[src/rtl/logic_unit_pipe.sv]
// Bitwise logic unit (AND/OR/XOR/NOR) feeding a DEPTH-entry result FIFO.
// Define LOGIC_UNIT_ZERO_FLAG_EN to add a per-entry all-zero flag on out_zero.
module logic_unit_pipe #(
    parameter int WIDTH = 64,
    parameter int DEPTH = 2
) (
    input  logic                     clk,
    input  logic                     rst_n,
    input  logic                     in_valid,
    output logic                     in_ready,
    input  logic [1:0]               op,
    input  logic [WIDTH-1:0]         a,
    input  logic [WIDTH-1:0]         b,
    output logic                     out_valid,
    input  logic                     out_ready,
    output logic [WIDTH-1:0]         out_data,
`ifdef LOGIC_UNIT_ZERO_FLAG_EN
    output logic                     out_zero,
`endif
    output logic [$clog2(DEPTH):0]   count
);
    localparam int PW = $clog2(DEPTH);
    localparam int CW = PW + 1;

    logic [PW-1:0]    head_q, head_d, tail_q, tail_d;
    logic [CW-1:0]    count_q, count_d;
    logic [WIDTH-1:0] mem_q [DEPTH];
    logic [WIDTH-1:0] res;
    logic             push, pop;

    always_comb begin
        res = '0;
        case (op)
            2'b00:   res = a & b;
            2'b01:   res = a | b;
            2'b10:   res = a ^ b;
            default: res = ~(a | b);
        endcase
    end

    // in_ready depends only on registered occupancy, never on out_ready.
    assign in_ready  = (count_q != CW'(DEPTH));
    assign out_valid = (count_q != '0);
    assign push      = in_valid & in_ready;
    assign pop       = out_valid & out_ready;
    assign out_data  = out_valid ? mem_q[head_q] : '0;
    assign count     = count_q;

    always_comb begin
        head_d  = pop  ? head_q + PW'(1) : head_q;
        tail_d  = push ? tail_q + PW'(1) : tail_q;
        count_d = count_q;
        case ({push, pop})
            2'b10:   count_d = count_q + CW'(1);
            2'b01:   count_d = count_q - CW'(1);
            default: count_d = count_q;
        endcase
    end

    always_ff @(posedge clk) begin
        if (!rst_n) begin
            head_q  <= '0;
            tail_q  <= '0;
            count_q <= '0;
        end else begin
            head_q  <= head_d;
            tail_q  <= tail_d;
            count_q <= count_d;
        end
    end

    // Storage needs no reset; writes are suppressed on the reset edge.
    always_ff @(posedge clk) begin
        if (rst_n && push)
            mem_q[tail_q] <= res;
    end

`ifdef LOGIC_UNIT_ZERO_FLAG_EN
    logic zf_q [DEPTH];

    always_ff @(posedge clk) begin
        if (rst_n && push)
            zf_q[tail_q] <= (res == '0);
    end

    assign out_zero = out_valid & zf_q[head_q];
`endif

endmodule

[config.mk]
export PLATFORM = ihp-sg13g2
export DESIGN_NAME = logic_unit_pipe
export DESIGN_NICKNAME = d
export VERILOG_FILES = /design/src/rtl/logic_unit_pipe.sv
export SDC_FILE = /design/constraint.sdc
export NUM_CORES = 1
export LEC_CHECK = 0
export BUFFER_PORTS_ARGS = -buffer_cell sg13g2_buf_2
export CAP_MARGIN = 10
export CELL_PAD_IN_SITES_DETAIL_PLACEMENT = 0
export CELL_PAD_IN_SITES_GLOBAL_PLACEMENT = 2
export CORE_MARGIN = 22
export CORE_UTILIZATION = 38
export CTS_CLUSTER_SIZE = 8
export DETAILED_ROUTE_END_ITERATION = 7
export HOLD_SLACK_MARGIN = 0.15
export PLACE_DENSITY_LB_ADDON = 0.1
export SETUP_SLACK_MARGIN = 0.4
export SLEW_MARGIN = 40
export SYNTH_ARGS = -nofsm -noshare
export SYNTH_HDL_FRONTEND = slang
export SYNTH_SLANG_ARGS = --single-unit
[constraint.sdc]
create_clock -name clk -period 1.3 [get_ports clk]
set_input_delay 0.195 -clock clk [delete_from_list [all_inputs] [get_ports clk]]
set_output_delay 0.195 -clock clk [all_outputs]
set_load 0.01 [all_outputs]
* After elaboration in Yosys (flattened, before gate mapping)
Memory sizes are Yosys's and may differ from the RTL's. A register that Yosys moved wholly into a read port is not among the register bits.
Index checks and enable logic that the tools add are counted.
** Storage, ports and cells
- Register bits :: 4
- Memory bits (writable) :: 128
- Bits of input ports :: 134
- Output and inout bits :: 68
- Logic and storage cells :: 30
- Memories kept :: 1
** Cells by class
- $add $sub $neg :: 4
- Eq/ne operators :: 5
- Multiplexer cells :: 7
- Bitwise gates (word level) :: 6
- Reductions and logical operators :: 4
** Memories
- mem_q :: depth 2, bits a word 64, read ports 1, clocked after memory_dff 1, write ports 1, RTL line 27 : logic [WIDTH-1:0] mem_q [DEPTH];
** Operators with widths (count)
- $pmux W64 S3 :: 1
- $and A64 B64 Y64 :: 1
- $mux W64 :: 1
- $not A64 Y64 :: 1
- $or A64 B64 Y64 :: 1
- $xor A64 B64 Y64 :: 1
- $eq A2 B1 Y1 const B :: 2
- $eq A2 B2 Y1 const B :: 2
- $mux W1 :: 4
- $pmux W2 S2 :: 1
- $reduce_bool A2 Y1 :: 2
- $add A1 B1 Y1 const B :: 2
- $add A2 B1 Y2 const B :: 1
- $and A1 B1 Y1 :: 2
- $logic_not A2 Y1 :: 1
- $ne A2 B2 Y1 const B :: 1
- $sub A2 B1 Y2 const B :: 1
- $logic_and A1 B1 Y1 :: 1

* Depth between registers and ports, before layout
Gate-level depths: netlist of the first run.
- Depth after elaboration :: 5
- Depth in mapped cells :: 6

* Worst setup path after synthesis of the first run
No wires, ideal clock.
- Kind :: flip-flop to flip-flop
- Start :: register count_q[0], in the netlist count[0]
- End :: memory mem_q[0][18]
- Setup time :: 0.122 ns
- Data arrival time :: 0.897 ns
- Data required time :: 1.178 ns
- Path slack :: 0.281 ns
- Cell stages (with the launch flop) :: 7
- Path buffers :: 2
- Cells stage by stage :: dfrbpq_1 nand2b_2 nand2_2 nor3_2 buf_8 buf_16 mux2_1
** On the way
- Longest elaborated chain between the ends :: 5
** Ends and longest elaborated chain
- start: declaration :: RTL line 26 : logic [CW-1:0] count_q, count_d;
- start signal: assignment :: RTL line 68 : count_q <= count_d;
- $ne A2 B2 Y1 :: RTL line 42 : assign in_ready = (count_q != CW'(DEPTH));
- named net in_ready :: RTL line 10 : output logic in_ready,
- $and A1 B1 Y1 :: RTL line 44 : assign push = in_valid & in_ready;
- $logic_and A1 B1 Y1 :: RTL line 74 : if (rst_n && push)
- $mux W1 :: RTL line 74
- $mux W1 (implied by the code) :: RTL line 75 : mem_q[tail_q] <= res;
- end: declaration :: RTL line 27
The timed path passes the listed nets, and every way through them passes these cells.

==> results of run 1 <==
worst min-delay path by stage:
stage / cells past startpoint / slack (ns) / end
floorplan: 1 / 0.30 / mem_q[1][62]
global placement: 1 / 0.31 / mem_q[0][33]
detailed placement: 1 / 0.31 / mem_q[0][36]
CTS: 4 / 0.16 / mem_q[1][27]
global route: 4 / 0.17 / mem_q[0][24]
finish: 4 / 0.19 / mem_q[0][27]
per-layer routing:
metal	part of all wire	vias to the layer above	wire length, µm	global-route usage
Metal1	-	4178	-	-
Metal2	0.55	3227	19600	0.181
Metal3	0.44	34	15700	0.121
Metal4	0.0073	0	259	0
Metal5	0	-	0	0
where the power goes:
part           internal [µW]  switching [µW]  total [µW]
sequential              7260             456        7710
clock                   3660            1530        5190
combinational           1930            1260        3190
cells by family after synthesis:
kind of cell           Yosys count  synth area share
buffers and inverters           67            0.0649
AO/OA/AOI/OAI                  196             0.117
XOR/XNOR                        66            0.0593
other                            1          0.000449
multiplexers                   193             0.217
flip-flops                     133             0.403
AND/OR/NAND/NOR                270             0.138
metrics by stage:
stage                     setup TNS, ns  std cells
after floorplan                       0       1058
after global placement                0       1310
after detailed placement              0       1310
after CTS                        -0.823       1391
after global routing              -4.20       1409
final                           -0.0167       1409
placed cells by master, fill, tap and decap left out, types with 2 or more instances in the layout:
| cell | n |
|---|---|
| nand2_2 | 8 |
| buf_4 | 5 |
| nand2_1 | 123 |
| a22oi_1 | 64 |
| xor2_1 | 2 |
| inv_1 | 6 |
| nor3_2 | 2 |
| dfrbpq_2 | 3 |
| a21oi_2 | 60 |
| mux2_1 | 189 |
| xnor2_1 | 64 |
| mux2_2 | 4 |
| buf_16 | 47 |
| tiehi | 133 |
| nand2b_1 | 63 |
| buf_2 | 223 |
| dlygate4sd3_1 | 3 |
| dfrbpq_1 | 130 |
| a21oi_1 | 71 |
| nor2_1 | 3 |
| or2_1 | 64 |
| buf_8 | 90 |
| buf_1 | 42 |
| nand2b_2 | 3 |
critical path, stage by stage (launching register included):
cell and delay, ns:
dfrbpq_2 0.22, buf_16 0.11, buf_16 0.08, buf_16 0.07, nand2b_2 0.10, a21oi_2 0.06
buf_2 0.10
area by class of cell:
type	count	area, µm²
tie	133	965
clock inverter	5	27.2
multi-input combinational	725	8960
clock buffer	50	1510
sequential	133	6520
fill	2328	18800
timing repair buffer	360	5190
inverter	3	30.8
timing repair:
item | in CTS | in global routing
pin swaps | 47 | 17
setup buffers | 23 | 18
hold buffers | 3 | 0
endpoints found under the hold margin | 5 | 0
endpoints found under the setup margin | 196 | 200
resized for setup | 205 | 67
registers in the layout, summed over array words and instances (netlist names), named ones only:
| signal | count |
|---|---|
| head_q | 1 |
| count | 2 |
| mem_q | 128 |
| tail_q | 1 |
==> flow_metrics.py, run 1 <==
metrics = {
    "timing": {
        "fmax_ghz": 0.766,
        "fin_crit_sh": 1.00,
        "report.final.slew_viol_count": 0,
        "drv_fanout": 1,
        "worst_pin_slew_ns": 0.191,
        "setup_violations": 4,
        "fin_crit_ns": 1.31,
        "layout_setup_ws_ns": -0.00603,
        "max_slew_margin": 0.924,
        "rsz0062_at_grt": "yes",
        "finClkSkew_ns": 0.00444,
        "hold_viol": 0,
        "hold_ws_ns": 0.188,
    },
    "min_path": {
        "hold_path_class": "input pin to flip-flop",
        "hp-start": "a[27]",
    },
    "grt": {
        "groute.usage.overall": 0.0738,
        "grt_max_degree": 17,
        "antenna_found_initial": 0,
        "grt_pass1_vias": 8048,
        "grt_pass1_wl_mm": 53.3,
        "grt_overflow_total": 0,
    },
    "route": {
        "ant_nets": 0,
        "viasPerCell": 5.28,
        "vias": 7439,
        "wl_mm": 35.6,
        "drc": 0,
        "wl_per_cell_um": 25.3,
        "drt_pre_antenna_iters": 4,
        "dr.first_iter.drc_count": 306,
    },
    "cells_and_area": {
        "area_delta_synth_final_pct": 43.6,
        "final_area_um2": 23200,
        "drive_above_1_share": 0.318,
        "final_util": 0.552,
        "finalNetCount": 1539,
        "diodes": 0,
    },
    "floorplan": {
        "boundaryPins": 202,
        "die_h_um": 250,
        "die_w_um": 250,
        "core_um2": 42000,
        "tap-cell-count": 0,
        "initial_core_util": 0.385,
        "die-area_um2": 62600,
        "rows": 54,
    },
    "power": {
        "power.total_uw": 16100,
        "ir_drop_mv": 27.2,
        "power_density_nw_per_um2": 693,
        "p_leak_uw": 1.38,
    },
    "critical_path": {
        "reg2reg_slack_ns": 0.05,
        "r2r_start": "count[0]",
        "crit_type": "flip-flop to primary output",
        "r2r_cells": 9,
        "critPathLaunchType": "flip-flop",
        "cp_max_fo": 8,
        "crit_path_end_kind": "primary output",
        "critical_path_arrival_ns": 1.11,
        "cp-endpoint": "out_data[44]",
        "r2r_end": "mem_q[0][28]",
        "crit_required_ns": 1.11,
    },
    "run": {
        "cap_violations": 0,
    },
    "run_status": {
        "outcome": "finished, violations left",
        "violations": "max-fanout violations, negative setup slack",
    },
    "placed_design": {
        "dp_slack_ns": 0.146,
        "io_buffers": 201,
        "gp_congestion": 0.529,
        "placed_cell_area_um2": 19000,
        "place_hpwl_mm": 27.7,
    },
    "logic_synthesis": {
        "syn_inst": 926,
        "synth-seq-cells": 133,
        "ys_types": 26,
        "ys.flop_type": "dfrbpq_1",
        "synth_top_cells_by_count": "mux2_1 (189), dfrbpq_1 (133), a21oi_1 (131)",
        "synthTopCellsByArea": "dfrbpq_1 (40%), mux2_1 (21%), a21oi_1 (7.4%)",
        "synth_top_area_cell": "dfrbpq_1",
        "avgSynthCellArea_um2": 17.5,
        "synth-warning-count": 1,
        "yosysTopAreaCellShare": 0.403,
        "ys_seq_area_frac": 0.403,
        "yosysMostFrequentCell": "mux2_1",
        "syn-cell-area_um2": 16200,
    },
    "clock_tree": {
        "path_clk_slew_ns": 0.03,
        "numCtsBuffers": 49,
        "root_buffer": "buf_8",
        "cts_sinks": 133,
        "clock_path_buffers": 3,
        "clk_latency_ns": 0.37,
        "ctsHtreeMaxLevel": 5,
        "cts_tree": "built",
    },
}
(Power assumes the default switching activity.)
==> inputs of run 2 (changes only) <==
--- a/config.mk
+++ b/config.mk
@@ -13,6 +13,7 @@
 export CORE_UTILIZATION = 38
 export CTS_CLUSTER_SIZE = 8
 export DETAILED_ROUTE_END_ITERATION = 7
+export GPL_TIMING_DRIVEN = 0
 export HOLD_SLACK_MARGIN = 0.15
 export PLACE_DENSITY_LB_ADDON = 0.1
 export SETUP_SLACK_MARGIN = 0.4
==> run 2 against run 1 <==
Net effect:
- the flow still finishes with violations (max-fanout violations, negative setup slack)
- maximum frequency decreased by 5.3%
- worst setup slack got worse by 0.074 ns
- final cell count up 1.1%
- critical path depth up 1
- clock skew up 0.00088 ns
- routed wire length is 16% higher
- power increased by 1.9%
- highest routed layer unchanged
==> flow_metrics.py, run 2 (synthesized netlist as in run 1, its figures left out) <==
metrics = {
    "run_status": {
        "outcome": "finished, violations left",
        "violations": "max-fanout violations, negative setup slack",
    },
    "cells_and_area": {
        "area_delta_synth_final_pct": 50.1,
        "largest_register_ffs": 128,
        "diodes": 0,
        "drive_above_1_share": 0.326,
        "area.sequential_um2": 6520,
        "top_register": "mem_q",
        "final_common_cell": "buf_2",
        "fill_cells": 2240,
        "multi_input_comb_area_um2": 8980,
        "finalNetCount": 1555,
        "final_cell_mix": "buf_2 (217), mux2_1 (189), tiehi (133), dfrbpq_1 (130), nand2_1 (114)",
    },
    "critical_path": {
        "crit_type": "flip-flop to primary output",
        "crit_path_end_kind": "primary output",
        "r2r_cells": 10,
        "slowest_delay_ns": 0.19,
        "critical_path.top_delay_family": "buffers and inverters",
        "cp_max_fo": 8,
        "cp-endpoint": "out_data[38]",
        "reg2reg_slack_ns": 0,
        "crit_required_ns": 1.11,
        "r2r_start": "count[0]",
        "crit_buf_inv": 5,
        "critical_path_arrival_ns": 1.18,
        "cp.depth": 7,
        "critPathLaunchType": "flip-flop",
        "cp_slowest_cell": "dfrbpq_2",
        "r2r_end": "mem_q[1][59]",
        "path_cells": "buf_8 -> buf_16 -> buf_8 -> buf_16 -> nand2b_1 -> a21oi_2 -> buf_2",
    },
    "timing": {
        "report.final.slew_viol_count": 0,
        "max_slew_margin": 0.897,
        "worst_pin_slew_ns": 0.257,
        "layout_setup_ws_ns": -0.0796,
        "drv_fanout": 1,
        "rsz0062_at_grt": "yes",
        "fin_crit_ns": 1.38,
        "setup_violations": 54,
        "fmax_ghz": 0.725,
        "fin_crit_sh": 1.06,
        "finClkSkew_ns": 0.00532,
        "tns_ns": -2.40,
        "hold_viol": 0,
    },
    "placed_design": {
        "io_buffers": 198,
        "gp_congestion": 0.530,
        "dp_slack_ns": -0.597,
        "place_hpwl_mm": 31.7,
    },
    "grt": {
        "groute.usage.overall": 0.0863,
        "grt_max_degree": 17,
        "antenna_found_initial": 0,
        "grt_pass1_vias": 8417,
        "grt_pass1_wl_mm": 60.4,
        "grt_overflow_total": 0,
    },
    "power": {
        "switching_share": 0.206,
        "p_leak_uw": 1.35,
        "power_density_nw_per_um2": 676,
        "p_int_uw": 13000,
        "ir_drop_mv": 24.0,
        "power_frac_seq": 0.470,
        "clockPowerShare": 0.318,
        "p_comb_frac": 0.212,
        "p_switching_uw": 3370,
    },
    "clock_tree": {
        "clock_path_buffers": 3,
        "root_buffer": "buf_8",
        "path_clk_slew_ns": 0.03,
        "cts_sinks": 133,
        "cts_tree": "built",
        "clk_latency_ns": 0.37,
        "numCtsBuffers": 49,
        "ctsHtreeMaxLevel": 5,
    },
    "floorplan": {
        "die_h_um": 250,
        "tap-cell-count": 0,
        "initial_core_util": 0.385,
        "core_um2": 42000,
        "die_w_um": 250,
        "rows": 54,
        "boundaryPins": 202,
        "die-area_um2": 62600,
    },
    "route": {
        "drt_pre_antenna_iters": 6,
        "wl_per_cell_um": 28.9,
        "viasPerCell": 5.44,
        "ant_nets": 0,
        "vias": 7754,
        "wl_mm": 41.2,
        "dr.first_iter.drc_count": 254,
        "drc": 0,
    },
    "min_path": {
        "hold_path_class": "input pin to flip-flop",
    },
    "run": {
        "cap_violations": 0,
    },
}
==> run 2: worst register-to-register path, delay by kind of cell (launching register included) <==
family                 cells  stage delay [ns]
AND/OR/NAND/NOR            2             0.26
buffers and inverters      7             0.61
flip-flops                 1             0.19
multiplexers               1             0.13
==> run 2: timing repair <==
item / CTS / global route
endpoints found under the hold margin: 5 / 0
setup buffers: 33 / 15
resized for setup: 278 / 67
hold buffers: 3 / 0
endpoints found under the setup margin: 195 / 198
pin swaps: 43 / 28
==> run 2: final cells by class <==
class,instances,area share
Sequential cell,133,0.269
Clock buffer,50,0.0623
Tie cell,133,0.0398
Clock inverter,5,0.00112
Timing Repair Buffer,312,0.196
Multi-Input combinational cell,725,0.370
Buffer,64,0.0602
Inverter,3,0.000973
==> run 2: metal layers <==
| layer | GRT usage | wire length (µm) | up-vias |
|---|---|---|---|
| Metal1 | - | - | 4207 |
| Metal2 | 0.209 | 22000 | 3456 |
| Metal3 | 0.143 | 18500 | 91 |
| Metal4 | 0.000352 | 730 | 0 |
| Metal5 | 0 | 0 | - |
==> run 2: power groups by stage <==
stage	Clock [µW]	Combinational, µW	Sequential [µW]
final	5210	3480	7710
after global routing	5490	3790	7820
after CTS	5250	3350	7700
after detailed placement	0	2740	7730
after global placement	0	2620	7700
after floorplan	0	1870	7580
==> run 2: worst min path at each step <==
stage	startpoint	endpoint	slack, ns	cells past startpoint
after floorplan	mem_q[1][62]	mem_q[1][62]	0.30	1
after global placement	mem_q[0][7]	mem_q[0][7]	0.31	1
after detailed placement	mem_q[1][29]	mem_q[1][29]	0.31	1
after CTS	a[29]	mem_q[1][29]	0.16	4
after global routing	a[51]	mem_q[0][51]	0.17	4
final	a[17]	mem_q[0][17]	0.19	4
==> run 2: stage by stage <==
step | std cells | hold WS, ns | power, µW | utilization | instance area (µm²)
after global placement | 1256 | 0.308 | 10300 | 0.450 | 18900
after detailed placement | 1319 | 0.310 | 10500 | 0.461 | 19400
final | 1425 | 0.190 | 16400 | 0.577 | 24300
after floorplan | 1058 | 0.299 | 9450 | - | 17100
after global routing | 1425 | 0.167 | 17100 | 0.577 | 24300
after CTS | 1410 | 0.164 | 16300 | 0.558 | 23500
